This design was run with modified .lib files in place of the original ASAP7 PDK's. Gate delays, capacitances and power were changed (see the excerpt below), so these are not the results of the original ASAP7. The PDK's .lef, .gds and wire RC files are unchanged.

===== config.mk =====
export PLATFORM = asap7
export DESIGN_NAME = mem_arbiter
export DESIGN_NICKNAME = d
export VERILOG_FILES = /design/src/rtl/mem_arbiter.sv
export SDC_FILE = /design/constraint.sdc
export NUM_CORES = 1
export LEC_CHECK = 0
export BUFFER_PORTS_ARGS = -buffer_cell BUFx2_ASAP7_75t_R
export CAP_MARGIN = 20
export CORE_ASPECT_RATIO = 2
export CORE_UTILIZATION = 45
export CORNER = TC
export CTS_CLUSTER_SIZE = 10
export DETAILED_ROUTE_END_ITERATION = 7
export MAX_ROUTING_LAYER = M5
export PLACE_DENSITY_LB_ADDON = 0.08
export SLEW_MARGIN = 25
export SYNTH_ARGS = -nofsm -noshare
export SYNTH_HDL_FRONTEND = slang
export SYNTH_SLANG_ARGS = --single-unit
export TC_NLDM_LIB_FILES = /design/modified/asap7sc7p5t_AO_RVT_TT_nldm_211120.lib /design/modified/asap7sc7p5t_INVBUF_RVT_TT_nldm_220122.lib /design/modified/asap7sc7p5t_OA_RVT_TT_nldm_211120.lib /design/modified/asap7sc7p5t_SIMPLE_RVT_TT_nldm_211120.lib /design/modified/asap7sc7p5t_SEQ_RVT_TT_nldm_220123.lib

===== constraint.sdc =====
# times in ps, capacitances in fF
create_clock -name clk_i -period 160 [get_ports clk_i]
set_input_delay 16 -clock clk_i [delete_from_list [all_inputs] [get_ports clk_i]]
set_output_delay 16 -clock clk_i [all_outputs]
set_load 5 [all_outputs]

===== src/rtl/mem_arbiter.sv =====
// Unified memory arbiter: shares one memory port between the CPU core and a DMA/loader.
// CPU has priority; DMA wins a tie once the CPU has taken DMA_WAIT_MAX grants in a row
// while DMA was waiting. Accesses are serialised with a fixed memory latency.
module mem_arbiter #(
  parameter int unsigned AW           = 32,
  parameter int unsigned DW           = 32,
  parameter int unsigned MEM_LAT      = 0,
  parameter int unsigned DMA_WAIT_MAX = 4
) (
  input  logic          clk_i,
  input  logic          reset_i,
  input  logic          cpu_rd_i,
  input  logic          cpu_wr_i,
  input  logic [AW-1:0] cpu_addr_i,
  input  logic [DW-1:0] cpu_wdata_i,
  output logic [DW-1:0] cpu_rdata_o,
  output logic          cpu_stall_o,
  input  logic          dma_req_i,
  input  logic          dma_we_i,
  input  logic [AW-1:0] dma_addr_i,
  input  logic [DW-1:0] dma_wdata_i,
  output logic          dma_ack_o,
  output logic [DW-1:0] dma_rdata_o,
  output logic          mem_rd_o,
  output logic          mem_wr_o,
  output logic [AW-1:0] mem_addr_o,
  output logic [DW-1:0] mem_wdata_o,
  input  logic [DW-1:0] mem_rdata_i,
  output logic          gnt_dma_o
);

  localparam logic [1:0] LatInit = 2'(MEM_LAT);
  localparam logic [3:0] WaitMax = 4'(DMA_WAIT_MAX);

  typedef enum logic [0:0] {StIdle, StAccess} state_e;

  state_e        state_q, state_d;
  logic [1:0]    lat_cnt_q, lat_cnt_d;
  logic [3:0]    starve_cnt_q, starve_cnt_d;
  logic          gnt_dma_q, gnt_dma_d;
  logic          mem_rd_q, mem_rd_d;
  logic          mem_wr_q, mem_wr_d;
  logic [AW-1:0] mem_addr_q, mem_addr_d;
  logic [DW-1:0] mem_wdata_q, mem_wdata_d;

  logic cpu_req;
  logic dma_wins;
  logic done;
  logic cpu_done;
  logic dma_done;

  assign cpu_req  = cpu_rd_i | cpu_wr_i;
  assign dma_wins = dma_req_i & (~cpu_req | (starve_cnt_q == WaitMax));

  // Completion cycle; suppressed under reset so an abandoned access never acks.
  assign done     = (state_q == StAccess) & (lat_cnt_q == 2'd0) & ~reset_i;
  assign cpu_done = done & ~gnt_dma_q;
  assign dma_done = done & gnt_dma_q;

  // Handshake outputs and read-data steering
  always_comb begin
    cpu_stall_o = cpu_req & ~cpu_done & ~reset_i;
    cpu_rdata_o = cpu_done ? mem_rdata_i : '0;
    dma_ack_o   = dma_done;
    dma_rdata_o = dma_done ? mem_rdata_i : '0;
    mem_rd_o    = mem_rd_q;
    mem_wr_o    = mem_wr_q;
    mem_addr_o  = mem_addr_q;
    mem_wdata_o = mem_wdata_q;
    gnt_dma_o   = gnt_dma_q;
  end

  // Arbitration and access sequencing
  always_comb begin
    state_d      = state_q;
    lat_cnt_d    = lat_cnt_q;
    starve_cnt_d = starve_cnt_q;
    gnt_dma_d    = gnt_dma_q;
    mem_rd_d     = 1'b0;  // strobes live for the first access cycle only
    mem_wr_d     = 1'b0;
    mem_addr_d   = mem_addr_q;
    mem_wdata_d  = mem_wdata_q;
    case (state_q)
      StIdle: begin
        if (cpu_req || dma_req_i) begin
          state_d   = StAccess;
          lat_cnt_d = LatInit;
          if (dma_wins) begin
            gnt_dma_d    = 1'b1;
            mem_wr_d     = dma_we_i;
            mem_rd_d     = ~dma_we_i;
            mem_addr_d   = dma_addr_i;
            mem_wdata_d  = dma_wdata_i;
            starve_cnt_d = 4'd0;
          end else begin
            // Read+write together is a write
            gnt_dma_d   = 1'b0;
            mem_wr_d    = cpu_wr_i;
            mem_rd_d    = ~cpu_wr_i;
            mem_addr_d  = cpu_addr_i;
            mem_wdata_d = cpu_wdata_i;
            if (!dma_req_i) begin
              starve_cnt_d = 4'd0;
            end else if (starve_cnt_q != 4'd15) begin
              starve_cnt_d = starve_cnt_q + 4'd1;
            end
          end
        end
      end
      StAccess: begin
        if (lat_cnt_q == 2'd0) begin
          state_d   = StIdle;
          gnt_dma_d = 1'b0;
        end else begin
          lat_cnt_d = lat_cnt_q - 2'd1;
        end
      end
      default: begin
        state_d   = StIdle;
        gnt_dma_d = 1'b0;
      end
    endcase
  end

  // State registers with synchronous reset
  always_ff @(posedge clk_i) begin
    if (reset_i) begin
      state_q      <= StIdle;
      lat_cnt_q    <= 2'd0;
      starve_cnt_q <= 4'd0;
      gnt_dma_q    <= 1'b0;
      mem_rd_q     <= 1'b0;
      mem_wr_q     <= 1'b0;
      mem_addr_q   <= '0;
      mem_wdata_q  <= '0;
    end else begin
      state_q      <= state_d;
      lat_cnt_q    <= lat_cnt_d;
      starve_cnt_q <= starve_cnt_d;
      gnt_dma_q    <= gnt_dma_d;
      mem_rd_q     <= mem_rd_d;
      mem_wr_q     <= mem_wr_d;
      mem_addr_q   <= mem_addr_d;
      mem_wdata_q  <= mem_wdata_d;
    end
  end

endmodule


===== asap7_excerpts/config.mk =====
# Excerpt of asap7/config.mk
# A value set with ?= is a default, which the design's own settings replace.
export DONT_USE_CELLS          = *x1p*_ASAP7* *xp*_ASAP7*
export DONT_USE_CELLS          += SDF* ICG*
export MIN_ROUTING_LAYER       ?= M2
export MIN_CLK_ROUTING_LAYER   ?= M4
export MAX_ROUTING_LAYER       ?= M7

===== asap7_excerpts/tech.lef =====
# Excerpt of asap7/lef/asap7_tech_1x_201209.lef
LAYER M1
  TYPE ROUTING ;
  DIRECTION VERTICAL ;
  PITCH 0.036 ;
  WIDTH 0.018 ;
END M1
LAYER M2
  TYPE ROUTING ;
  DIRECTION HORIZONTAL ;
  WIDTH 0.018 ;
  PITCH 0.045 0.036 ;
END M2
LAYER M3
  TYPE ROUTING ;
  DIRECTION VERTICAL ;
  PITCH 0.036 ;
  WIDTH 0.018 ;
END M3
LAYER M4
  TYPE ROUTING ;
  DIRECTION HORIZONTAL ;
  PITCH 0.048 ;
  WIDTH 0.024 ;
END M4
LAYER M5
  TYPE ROUTING ;
  DIRECTION VERTICAL ;
  PITCH 0.048 ;
  WIDTH 0.024 ;
END M5
LAYER M6
  TYPE ROUTING ;
  DIRECTION HORIZONTAL ;
  PITCH 0.064 ;
  WIDTH 0.032 ;
END M6
LAYER M7
  TYPE ROUTING ;
  DIRECTION VERTICAL ;
  PITCH 0.064 ;
  WIDTH 0.032 ;
  TYPE ROUTING ;
  DIRECTION VERTICAL ;
END M7
# Excerpt of asap7/lef/asap7sc7p5t_28_R_1x_220121a.lef
SITE asap7sc7p5t
  CLASS CORE ;
  SIZE 0.054 BY 0.270 ;
END asap7sc7p5t

===== asap7_excerpts/setRC.tcl =====
# Excerpt of asap7/setRC.tcl
# Resistance in kohm and capacitance in fF, per um of wire. Final timing uses extracted values instead.
set_layer_rc -layer M2 -resistance 4.62311E-02 -capacitance 1.84542E-01
set_layer_rc -layer M3 -resistance 3.63251E-02 -capacitance 1.53955E-01
set_layer_rc -layer M4 -resistance 2.03083E-02 -capacitance 1.89434E-01
set_layer_rc -layer M5 -resistance 1.93005E-02 -capacitance 1.71593E-01
set_layer_rc -layer M6 -resistance 1.18619E-02 -capacitance 1.76146E-01
set_layer_rc -layer M7 -resistance 1.25311E-02 -capacitance 1.47030E-01
set_wire_rc -signal -resistance 3.23151E-02 -capacitance 1.73323E-01
set_wire_rc -clock -resistance 5.13971E-02 -capacitance 1.44549E-01

===== asap7_excerpts/modified/cells.lib =====
/* modified .lib (not the original values) */
/* Excerpt of the modified library that the flow read. Cells: for some kinds of gate, the type with
   the most total area after synthesis of the first run. It also covers part of the worst setup path
   after layout of the first run. Delay tables are given for some arcs of that path, cut to the rows
   and columns near its slews and loads. Further tables are examples, with their first few index
   points only. All files have the units and conditions of the first. Everything else is left out.
   */
/* /design/modified/asap7sc7p5t_AO_RVT_TT_nldm_211120.lib (modified) */
library (asap7sc7p5t_AO_RVT_TT_nldm_211120) {
  delay_model : table_lookup;
  capacitive_load_unit (1,ff);
  leakage_power_unit : "1pW";
  time_unit : "1ps";
  voltage_unit : "1V";
  nom_voltage : 0.7;
  lu_table_template (delay_template_7x7_x1) {
    variable_1 : input_net_transition;
    variable_2 : total_output_net_capacitance;
  }
  cell (AO21x1_ASAP7_75t_R) {
    area : 0.08748;
    leakage_power () {
      value : 70.3731;
    }
    pin (Y) {
      direction : output;
      function : "(A1 * A2) + (B)";
      timing () {
        related_pin : "A1";
        timing_sense : positive_unate;
        timing_type : combinational;
        cell_rise (delay_template_7x7_x1) {
          index_1 ("5, 10, 20");
          index_2 ("0.72, 1.44, 2.88");
          values ( \
            "10.4337, 12.4815, 16.2027", \
            "11.127, 13.1738, 16.8916", \
            "12.4004, 14.4495, 18.1748" \
          );
        }
      }
    }
    pin (A1) {
      direction : input;
      capacitance : 0.567145;
    }
    pin (A2) {
      direction : input;
      capacitance : 0.58142;
    }
    pin (B) {
      direction : input;
      capacitance : 0.582152;
    }
  }
}
/* /design/modified/asap7sc7p5t_INVBUF_RVT_TT_nldm_220122.lib (modified) */
library (asap7sc7p5t_INVBUF_RVT_TT_nldm_211120) {
  lu_table_template (delay_template_7x7_x1) {
    variable_1 : input_net_transition;
    variable_2 : total_output_net_capacitance;
  }
  cell (BUFx3_ASAP7_75t_R) {
    area : 0.08748;
    pin (Y) {
      direction : output;
      function : "A";
      timing () {
        related_pin : "A";
        timing_sense : positive_unate;
        timing_type : combinational;
        cell_rise (delay_template_7x7_x1) {
          index_1 ("5, 10");
          index_2 ("2.88, 5.76, 11.52");
          values ( \
            "14.7267, 18.2304, 24.7674", \
            "16.1876, 19.6891, 26.2335" \
          );
        }
      }
    }
    pin (A) {
      direction : input;
      capacitance : 0.604406;
    }
  }
  cell (BUFx6f_ASAP7_75t_R) {
    area : 0.1458;
    leakage_power () {
      value : 167.802;
    }
    pin (Y) {
      direction : output;
      function : "A";
      timing () {
        related_pin : "A";
        timing_sense : positive_unate;
        timing_type : combinational;
        cell_rise (delay_template_7x7_x1) {
          index_1 ("10, 20");
          index_2 ("5.76, 11.52");
          values ( \
            "15.6342, 19.1688", \
            "18.3697, 21.8897" \
          );
        }
      }
    }
    pin (A) {
      direction : input;
      capacitance : 1.15476;
    }
  }
  cell (INVx1_ASAP7_75t_R) {
    area : 0.04374;
    leakage_power () {
      value : 23.533;
    }
    pin (Y) {
      direction : output;
      function : "!A";
    }
    pin (A) {
      direction : input;
      capacitance : 0.706718;
    }
  }
  cell (INVx2_ASAP7_75t_R) {
    area : 0.05832;
    pin (Y) {
      direction : output;
      function : "!A";
      timing () {
        related_pin : "A";
        timing_sense : negative_unate;
        timing_type : combinational;
        cell_rise (delay_template_7x7_x1) {
          index_1 ("5, 10, 20");
          index_2 ("1.44, 2.88");
          values ( \
            "4.99997, 7.24935", \
            "6.3751, 8.6143", \
            "8.52444, 11.4108" \
          );
        }
      }
    }
    pin (A) {
      direction : input;
      capacitance : 1.3598;
    }
  }
}
/* /design/modified/asap7sc7p5t_OA_RVT_TT_nldm_211120.lib (modified) */
library (asap7sc7p5t_OA_RVT_TT_nldm_211120) {
  lu_table_template (delay_template_7x7_x1) {
    variable_1 : input_net_transition;
    variable_2 : total_output_net_capacitance;
  }
  power_lut_template (power_template_7x7_x1) {
    variable_1 : input_transition_time;
    variable_2 : total_output_net_capacitance;
  }
  cell (OA211x2_ASAP7_75t_R) {
    area : 0.11664;
    leakage_power () {
      value : 90.3142;
    }
    pin (Y) {
      direction : output;
      function : "(A1 * B * C) + (A2 * B * C)";
      timing () {
        related_pin : "A1";
        timing_sense : positive_unate;
        timing_type : combinational;
        cell_rise (delay_template_7x7_x1) {
          index_1 ("5, 10");
          index_2 ("1.44, 2.88, 5.76");
          values ( \
            "14.0666, 16.3052, 20.0428", \
            "14.82, 17.0614, 20.7946" \
          );
        }
      }
      internal_power () {
        related_pin : "C";
        when : "(!A1 * A2 * B)";
        rise_power (power_template_7x7_x1) {
          index_1 ("5, 10");
          index_2 ("1.44, 2.88, 5.76");
          values ( \
            "0.284624, 0.293973, 0.305918", \
            "0.281642, 0.291202, 0.303968" \
          );
        }
      }
    }
    pin (A1) {
      direction : input;
      capacitance : 0.468568;
    }
    pin (A2) {
      direction : input;
      capacitance : 0.496232;
    }
    pin (B) {
      direction : input;
      capacitance : 0.37806;
    }
    pin (C) {
      direction : input;
      capacitance : 0.388276;
    }
  }
}
/* /design/modified/asap7sc7p5t_SIMPLE_RVT_TT_nldm_211120.lib (modified) */
library (asap7sc7p5t_SIMPLE_RVT_TT_nldm_211120) {
  lu_table_template (delay_template_7x7_x1) {
    variable_1 : input_net_transition;
    variable_2 : total_output_net_capacitance;
  }
  power_lut_template (power_template_7x7_x1) {
    variable_1 : input_transition_time;
    variable_2 : total_output_net_capacitance;
  }
  cell (AND2x2_ASAP7_75t_R) {
    area : 0.08748;
    leakage_power () {
      value : 73.3951;
    }
    pin (Y) {
      direction : output;
      function : "(A * B)";
      timing () {
        related_pin : "B";
        timing_sense : positive_unate;
        timing_type : combinational;
        cell_rise (delay_template_7x7_x1) {
          index_1 ("10, 20");
          index_2 ("1.44, 2.88");
          values ( \
            "14.3086, 16.7602", \
            "16.3813, 18.8149" \
          );
        }
      }
    }
    pin (A) {
      direction : input;
      capacitance : 0.633157;
    }
    pin (B) {
      direction : input;
      capacitance : 0.689482;
    }
  }
  cell (AND3x4_ASAP7_75t_R) {
    area : 0.20412;
    pin (Y) {
      direction : output;
      function : "(A * B * C)";
      timing () {
        related_pin : "B";
        timing_sense : positive_unate;
        timing_type : combinational;
        cell_rise (delay_template_7x7_x1) {
          index_1 ("5, 10");
          index_2 ("2.88, 5.76, 11.52");
          values ( \
            "18.4403, 21.3143, 26.0849", \
            "19.4175, 22.2933, 27.0645" \
          );
        }
      }
    }
    pin (A) {
      direction : input;
      capacitance : 1.30333;
    }
    pin (B) {
      direction : input;
      capacitance : 1.24822;
    }
    pin (C) {
      direction : input;
      capacitance : 1.29008;
    }
  }
  cell (NAND2x1_ASAP7_75t_R) {
    area : 0.08748;
    leakage_power () {
      value : 35.5818;
    }
    pin (Y) {
      direction : output;
      function : "(!A) + (!B)";
      timing () {
        related_pin : "A";
        timing_sense : negative_unate;
        timing_type : combinational;
        cell_rise (delay_template_7x7_x1) {
          index_1 ("5, 10");
          index_2 ("0.72, 1.44");
          values ( \
            "6.33003, 8.13819", \
            "7.37642, 9.24394" \
          );
        }
      }
    }
    pin (A) {
      direction : input;
      capacitance : 1.22783;
    }
    pin (B) {
      direction : input;
      capacitance : 1.22801;
    }
  }
  cell (NOR2x1_ASAP7_75t_R) {
    area : 0.08748;
    leakage_power () {
      value : 31.1839;
    }
    pin (Y) {
      direction : output;
      function : "(!A * !B)";
      timing () {
        related_pin : "A";
        timing_sense : negative_unate;
        timing_type : combinational;
        cell_rise (delay_template_7x7_x1) {
          index_1 ("5, 10, 20");
          index_2 ("0.72, 1.44");
          values ( \
            "5.88756, 7.66735", \
            "6.84139, 8.63524", \
            "8.3558, 10.3519" \
          );
        }
      }
    }
    pin (A) {
      direction : input;
      capacitance : 1.2517;
    }
    pin (B) {
      direction : input;
      capacitance : 1.27147;
    }
  }
  cell (OR4x1_ASAP7_75t_R) {
    area : 0.10206;
    leakage_power () {
      value : 31.9777;
    }
    pin (Y) {
      direction : output;
      function : "(A) + (B) + (C) + (D)";
      timing () {
        related_pin : "A";
        timing_sense : positive_unate;
        timing_type : combinational;
        cell_rise (delay_template_7x7_x1) {
          index_1 ("5, 10, 20");
          index_2 ("0.72, 1.44");
          values ( \
            "7.28811, 8.94359", \
            "8.20336, 9.851", \
            "9.7774, 11.426" \
          );
        }
      }
      internal_power () {
        related_pin : "D";
        rise_power (power_template_7x7_x1) {
          index_1 ("5, 10, 20");
          index_2 ("0.72, 1.44");
          values ( \
            "0.149103, 0.155237", \
            "0.144337, 0.150178", \
            "0.138182, 0.142429" \
          );
        }
      }
    }
    pin (A) {
      direction : input;
      capacitance : 0.822721;
    }
    pin (B) {
      direction : input;
      capacitance : 0.76156;
    }
    pin (C) {
      direction : input;
      capacitance : 0.755932;
    }
    pin (D) {
      direction : input;
      capacitance : 0.78278;
    }
  }
}
/* /design/modified/asap7sc7p5t_SEQ_RVT_TT_nldm_220123.lib (modified) */
library (asap7sc7p5t_SEQ_RVT_TT_nldm_220123) {
  lu_table_template (delay_template_7x7) {
    variable_1 : input_net_transition;
    variable_2 : total_output_net_capacitance;
  }
  power_lut_template (passive_power_template_7x1) {
    variable_1 : input_transition_time;
  }
  cell (DFFHQNx1_ASAP7_75t_R) {
    area : 0.2916;
    leakage_power () {
      value : 112.571;
    }
    pin (QN) {
      direction : output;
      function : "IQN";
      timing () {
        related_pin : "CLK";
        timing_sense : non_unate;
        timing_type : rising_edge;
        cell_fall (delay_template_7x7) {
          index_1 ("10, 20, 40");
          index_2 ("0.72, 1.44, 2.88");
          values ( \
            "24.9817, 27.7542, 32.162", \
            "26.7156, 29.4889, 33.8958", \
            "29.7035, 32.4725, 36.8785" \
          );
        }
      }
    }
    pin (CLK) {
      direction : input;
      capacitance : 0.541199;
      internal_power () {
        when : "(!D * !QN)";
        fall_power (passive_power_template_7x1) {
          index_1 ("5, 10, 20");
          values ( \
            "0.958308, 0.952576, 0.942725" \
          );
        }
      }
    }
    pin (D) {
      direction : input;
      capacitance : 0.637057;
    }
    ff (IQN,IQNN) {
      clocked_on : "CLK";
      next_state : "!D";
    }
  }
}

(results with the modified .lib)
==> Cells and area after synthesis of the first run, for the excerpt's cell types <==
{ "synth_cell_usage": {"columns": ["cell", "count", "area_um2"], "rows": [
  ["DFFHQNx1", 74, 21.578],
  ["OA211x2", 69, 8.048],
  ["OR4x1", 64, 6.532],
  ["BUFx6f", 43, 6.269],
  ["AND2x2", 65, 5.686],
  ["INVx1", 75, 3.280],
  ["BUFx3", 27, 2.362],
  ["NOR2x1", 5, 0.437],
  ["AO21x1", 2, 0.175],
  ["NAND2x1", 2, 0.175],
  ["INVx2", 1, 0.058],
  ["other types (16)", 217, 20.937],
  ["total", 644, 75.539]
]} }

==> Cell delays on the worst setup path of the routed design of the first run <==
Extracted parasitics: loads include the wires, and delays are computed at the effective capacitance, not at the whole load.
{ "layout_path_start": {"path_kind": "register to output", "launch_clock_arrival_ps": 52.8} }
{ "layout_path_arcs": {"columns": ["cell", "arc", "edges", "input_wire_delay_ps", "input_transition_ps", "fanout", "load_fF", "cell_delay_ps"], "rows": [
  ["DFFHQNx1", "CLK -> QN", "rise -> fall", 0.0, 24.3, 2, 2.09, 32.1],
  ["INVx2", "A -> Y", "fall -> rise", 0.1, 16.0, 2, 1.97, 8.6],
  ["AND3x4", "B -> Y", "rise -> rise", 0.1, 10.0, 3, 3.60, 20.0],
  ["AND3x4", "C -> Y", "rise -> rise", 0.3, 11.1, 4, 6.78, 23.3],
  ["BUFx6f", "A -> Y", "rise -> rise", 0.6, 16.6, 9, 7.27, 17.9],
  ["AND2x2", "B -> Y", "rise -> rise", 1.2, 13.6, 1, 0.85, 14.0],
  ["BUFx3", "A -> Y", "rise -> rise", 0.1, 6.2, 1, 5.65, 18.0]
]} }
{ "layout_path_end": {"arrival_time_ps": 190.1, "required_ps": 144.0, "setup_slack_ps": -46.1} }

(results with the modified .lib)
==> summary.md, run 1 <==
| Metric | Value |
|---|---|
| Outcome | `complete, but fails checks` |
| Failing checks | `setup timing` |
| Via count | `7227` |
| Vias per cell | `6.38` |
| Root buf cell | `BUFx4` |
| Least-Margin Pin Slew | `77.4 ps` |
| Synthesized area per cell | `0.117 sq um` |
| Final ANT Viol Nets | `0` |
| DR WL/cell | `2.09 um` |
| Critical Path Slowest Stage Cell | `DFFHQNx1` |
| Clk slew on worst S/H paths | `24 ps` |
| Fin Clk Skew | `3.84 ps` |
| Design area | `110 sq um` |
| Max Freq | `4850 MHz` |
| Routability Congestion | `0.603` |
| Req. time, crit path | `144 ps` |
| Share of cells above drive strength 1 | `76.6%` |
| Final HPWL DP | `1660 um` |
| Slowest stage delay, CP | `32 ps` |
| RR Startpoint | `state_q$_SDFF_PP0_` |
| Maximum VDD drop | `7.32 mV` |
| Crit path launch | `state_q$_SDFF_PP0_` |
| XOR/XNOR share of the synthesized area | `0%` |
| Inst Count DP | `977` |
| Max-cap check violation count | `0` |
| Area growth, synth to finish | `45.1%` |
| Rows | `67` |
| Pre-CTS setup slack | `-0.651 ps` |
| Core area | `165 sq um` |
| Setup crit end kind | `output pin` |
| Max FO, Critical Path | `9` |
| DRT iter0 DRCs | `116` |
| Crit path top cell by count | `AND3x4` |
| Slew HR | `75.8%` |
| Initial Util | `45.8%` |
| Hold slack | `3.64 ps` |
| Final hold viol count | `0` |
| Pin count of the biggest net entering global routing | `65` |
| Critical-path cell list | `INVx2, AND3x4, AND3x4, BUFx6f, AND2x2, BUFx3` |
| Worst-skew pair later-pin latency | `53 ps` |
| Die Area | `227 sq um` |
| RSZ-0062 raised after global routing | `yes` |
| Leak pwr | `0.0531 uW` |
| Cells after synthesis | `644` |
| Setup TNS Final | `-2880 ps` |
| Post-route clock period utilization | `129%` |
| Fin. max-slew vios | `0` |
| Gr usage total | `15.9%` |
| Min Tclk post-route | `206 ps` |
| Crit-path leading delay family | `simple AND/OR/NAND/NOR gates` |
| Vias in the first global route | `7273` |
| Synthesized Nets | `810` |
| Die height | `20.3 um` |
| PD cells | `23100 mW/mm^2` |
| Hold Path Origin | `reset_i` |
| Worst Slack Setup Final | `-46.1 ps` |
| First-pass iteration count of the detailed router | `4` |
| YS warnings | `1` |
| Non-Filler Instances | `1133` |
| Worst Path Buf+Inv | `3` |
| Synthesized area | `75.5 sq um` |
| Sequential fraction of the synthesis area | `28.6%` |
| Worst min path class | `in -> reg` |
| Synth unique cells | `27` |
| Adder-cell share of the synthesized area | `0%` |
| Remaining DRCs | `0` |
| Overall routed net length | `2360 um` |
| Sink Count | `74` |
| Overflow after GRT | `0` |
| Htree depth | `3` |
| Post-synthesis simple-gate area fraction | `26.5%` |
| CTS Buffer Depth | `2` |
| CP Class | `reg -> out` |
| Compound-Gate Fraction of Synth Area | `22.2%` |
| Number of CTS-inserted buffers | `9` |
| Diodes inserted | `0` |
| Num ports | `299` |
| Setup-failing EPs final | `66` |
| Nets | `1160` |
| CP Launch Type | `flip-flop` |
| First-pass GRT wire length | `3560 um` |
| Synthesized flop and latch total | `74` |
| CTS tree | `built` |
| IO Port Bufs | `298` |
| Largest family of logic cells by synthesized area | `simple AND/OR/NAND/NOR gates` |
| Critical path arrival | `190 ps` |
| Placement Cell Area | `90.6 sq um` |
| Chip Width | `11.2 um` |
-- through the flow --
| stage | utilization (%) | total power (uW) |
|---|---|---|
| floorplan | - | 1780 |
| global placement | 54.9 | 1860 |
| detailed placement | 54.9 | 1860 |
| CTS | 65.3 | 2520 |
| global route | 66.4 | 2580 |
| finish | 66.4 | 2530 |
-- area by class of cell --
type	instances	area, sq um
repair buffers	466	40.4
fillers	854	55.5
flip-flops and latches	74	21.6
inverters	77	3.44
well taps	134	3.91
clock buffers	12	1.44
clock inverters	4	0.408
multi-input cells	366	38.4
-- state kept, by name, summed over array words and instances (netlist names) --
register,count
gnt_dma_o,1
starve_cnt_q,4
state_q,1
mem_wdata_o,32
mem_wr_o,1
mem_addr_o,32
mem_rd_o,1
lat_cnt_q,2
-- repair_timing --
item,in CTS,in global routing
endpoints found under the setup margin,66,102
endpoints found under the hold margin,68,0
hold buffers,132,0
gates cloned,6,0
pin swaps,2,10
resized for setup,184,46
setup buffers,0,2
-- final timing paths --
path,to,slack [ps],depth (start not counted)
max,cpu_rdata_o[9],-46,6
min,gnt_dma_o$_SDFFE_PP0P_,4,4
max reg2reg,mem_addr_o[19]$_SDFFE_PP0P_,3,6
min reg2reg,gnt_dma_o$_SDFFE_PP0P_,37,2
-- cells in the final DEF, fill, tap and decap left out, drive strengths merged, types with 2 or more instances in the layout --
master	Yosys	final
AND2	66	66
AND3	7	7
AO21	2	2
BUF	127	478
DFFHQN	74	74
INV	77	81
NAND2	3	3
NOR2	5	5
OA21	70	70
OA211	69	69
OA31	3	3
OAI21	3	3
OR2	65	65
OR3	5	5
OR4	64	64
-- synth_stat cells --
master / number / area share [%]
OR2x2: 65 / 7.5
OA33x2: 1 / 0.19
OA31x2: 3 / 0.87
AO32x1: 1 / 0.15
INVx1: 75 / 4.3
NAND2x2: 1 / 0.19
OA211x2: 69 / 11
AND3x1: 7 / 0.81
BUFx6f: 43 / 8.3
BUFx2: 51 / 4.9
INVx2: 1 / 0.077
AND2x4: 1 / 0.19
NOR2x1: 5 / 0.58
INVx3: 1 / 0.097
BUFx3: 27 / 3.1
AOI21x1: 1 / 0.15
NOR3x1: 1 / 0.21
NAND2x1: 2 / 0.23
DFFHQNx1: 74 / 29
OA21x2: 70 / 9.5
OR3x1: 5 / 0.58
BUFx12f: 5 / 1.7
OAI21x1: 3 / 0.46
AND2x2: 65 / 7.5
BUFx4f: 1 / 0.15
OR4x1: 64 / 8.6
AO21x1: 2 / 0.23
-- power by group --
| group | internal (uW) | switching, uW | total (uW) |
|---|---|---|---|
| clock network | 334 | 232 | 566 |
| registers | 1020 | 17.4 | 1030 |
| logic | 587 | 347 | 934 |
| total | 1940 | 596 | 2530 |
-- layer usage --
metal | global-route usage, % | vias to the layer above | routed length (um)
M7 | - | - | 0
M6 | - | 0 | 0
M5 | 6.14 | 0 | 194
M4 | 3.53 | 187 | 217
M3 | 26.1 | 575 | 1180
M2 | 23.6 | 3666 | 776
M1 | - | 2799 | -
-- tightest hold or removal path, cell delays in order --
cell and delay [ps]:
BUFx2 11, BUFx2 15, BUFx3 16, NOR2x1 6
-- cell families after synthesis --
group                  after synthesis
and+or+nand+nor                    216
buffers and inverters              204
AOI/OAI and AO/OA                  150
DFF                                 74
(Power assumes the default switching activity.)
==> run 2: changes to the inputs <==
- CORE_ASPECT_RATIO: 2 -> 0.9
- HOLD_SLACK_MARGIN: unset -> 2.0
- PLACE_DENSITY: unset -> 0.88
- PLACE_DENSITY_LB_ADDON: 0.08 -> unset
(results with the modified .lib)
==> run 2 against run 1 <==
  * The run still ends with setup timing unresolved
  * Worst setup slack got worse by 0.21 ps
  * Fmax decreased by 0.10%
  * Register-to-register slack got worse by 6 ps
  * Critical path type unchanged
  * Highest routed layer unchanged
  * Via count increased by 3.9%
  * Largest power group unchanged
  * Largest cell class unchanged
  * Clock power increased by 6.0%
  * Final cell count decreased by 2.7%
==> summary.md, run 2 (synthesis gave the netlist of run 1 again) <==
| Metric | Value |
|---|---|
| Outcome | `complete, but fails checks` |
| Failing checks | `setup timing` |
| CP Class | `reg -> out` |
| Overall routed net length | `2490 um` |
| Setup TNS Final | `-2853 ps` |
| Slowest stage delay, CP | `32 ps` |
| Remaining DRCs | `0` |
| Setup crit end kind | `output pin` |
| Critical path arrival | `190 ps` |
| IO Port Bufs | `298` |
| Crit path top cell by count | `AND3x4` |
| Wl on M2 | `788 um` |
| DR WL/cell | `2.26 um` |
| Die height | `14.3 um` |
| Final hold viol count | `0` |
| Vias in the first global route | `7087` |
| Number of CTS-inserted buffers | `9` |
| PD cells | `23800 mW/mm^2` |
| Commonest non-fill, non-tap cell in the layout | `BUFx2` |
| Chip Width | `15.7 um` |
| Fin. max-slew vios | `0` |
| Diodes inserted | `0` |
| Core area | `165 sq um` |
| Nets | `1173` |
| Root buf cell | `BUFx4` |
| Clk slew on worst S/H paths | `22 ps` |
| Maximum VDD drop | `9.72 mV` |
| CTS Buffer Depth | `2` |
| Max Freq | `4850 MHz` |
| First-pass iteration count of the detailed router | `3` |
| Pin count of the biggest net entering global routing | `67` |
| Vias per cell | `6.82` |
| Die Area | `224 sq um` |
| Crit-path leading delay family | `simple AND/OR/NAND/NOR gates` |
| DRT iter0 DRCs | `127` |
| # fillers | `714` |
| Initial Util | `45.7%` |
| Least-Margin Pin Slew | `111 ps` |
| First-pass GRT wire length | `3670 um` |
| Slew HR | `65.2%` |
| Area growth, synth to finish | `46.0%` |
| CP Launch Type | `flip-flop` |
| Placement Cell Area | `89.9 sq um` |
| Critical Path Slowest Stage Cell | `DFFHQNx1` |
| Fin Clk Skew | `3.33 ps` |
| WL M3 | `1190 um` |
| RSZ-0062 raised after global routing | `yes` |
| Critical-path cell list | `INVx2, AND3x4, AND3x4, BUFx6f, AND2x2, BUFx3` |
| Design area | `110 sq um` |
| CTS tree | `built` |
| Worst Path Buf+Inv | `3` |
| Post-route clock period utilization | `129%` |
| Worst Slack Setup Final | `-46.3 ps` |
| Leak pwr | `0.0539 uW` |
| Final HPWL DP | `1540 um` |
| Final ANT Viol Nets | `0` |
| Routability Congestion | `0.647` |
| Gr usage total | `16.6%` |
| Worst-skew pair later-pin latency | `53 ps` |
| Req. time, crit path | `144 ps` |
| Via count | `7512` |
| Commonest non-fill, non-tap cells in the layout | `370 x BUFx2, 74 x DFFHQNx1, 73 x INVx1` |
| Rows | `45` |
| Non-Filler Instances | `1102` |
| Max FO, Critical Path | `8` |
| Htree depth | `3` |
| DR WL M4 | `300 um` |
| Share of cells above drive strength 1 | `76.8%` |
| Min Tclk post-route | `206 ps` |
| Setup-failing EPs final | `82` |
| Sink Count | `74` |
| Num ports | `299` |
| Worst min path class | `in -> reg` |
| Max-cap check violation count | `0` |
| Overflow after GRT | `0` |
| Inst Count DP | `937` |
==> run 2: final timing paths <==
check,start,endpoint,slack (ps),depth (start not counted)
setup / recovery,state_q$_SDFF_PP0_,dma_rdata_o[24],-46,6
hold / removal,dma_wdata_i[23],mem_wdata_o[23]$_SDFFE_PP0P_,5,4
setup reg to reg,state_q$_SDFF_PP0_,mem_addr_o[15]$_SDFFE_PP0P_,-2,6
hold reg to reg,gnt_dma_o$_SDFFE_PP0P_,gnt_dma_o$_SDFFE_PP0P_,40,2
==> run 2: area by class of cell <==
type / count / area (sq um) / area share (%)
clock buffer: 11 / 1.56 / 1.41
multi-input combinational: 366 / 39.1 / 35.5
inverter: 77 / 3.44 / 3.12
timing repair buffer: 479 / 41.6 / 37.7
clock inverter: 5 / 0.394 / 0.357
tap: 90 / 2.62 / 2.38
sequential: 74 / 21.6 / 19.6
==> run 2: where the power goes <==
group	internal, uW	leakage (uW)	total [uW]	switching (uW)
combinational	635	0.0446	994	359
sequential	1020	0.00823	1030	17.3
clock	367	0.00106	600	233
total	2020	0.0539	2630	610
==> run 2: routing by layer <==
layer | up-vias | part of all wire, % | track usage [%]
M1 | 2825 | - | -
M4 | 228 | 12 | 4.04
M7 | - | 0 | -
M3 | 711 | 48 | 25.1
M6 | 0 | 0 | -
M2 | 3748 | 32 | 26.3
M5 | 0 | 8.5 | 6.85
==> run 2: worst register-to-register path, stage by stage, from the launching register on <==
cell and delay (ps):
DFFHQNx1 32, BUFx3 17, BUFx4f 15, OA31x2 20
BUFx12f 18, OA21x2 39, OA211x2 19
==> run 2: through the flow <==
step / hold WS (ps) / setup WS (ps) / power (uW) / utilization [%]
after floorplan: 14.9 / -3.99 / 1780 / -
after global placement: 36.5 / 2.16 / 1860 / 54.4
after detailed placement: 36.8 / 1.60 / 1870 / 54.4
after CTS: 2.04 / -44.1 / 2580 / 65.0
after global routing: 2.15 / -53.8 / 2670 / 66.7
final: 5.47 / -46.3 / 2630 / 66.7
==> run 2: timing repair <==
item | 4_1_cts | 5_1_grt
endpoints found under the hold margin | 68 | 6
pin swaps | 2 | 17
setup buffers | 1 | 4
endpoints found under the setup margin | 66 | 116
resized for setup | 190 | 34
cloned | 5 | 1
hold buffers | 132 | 6
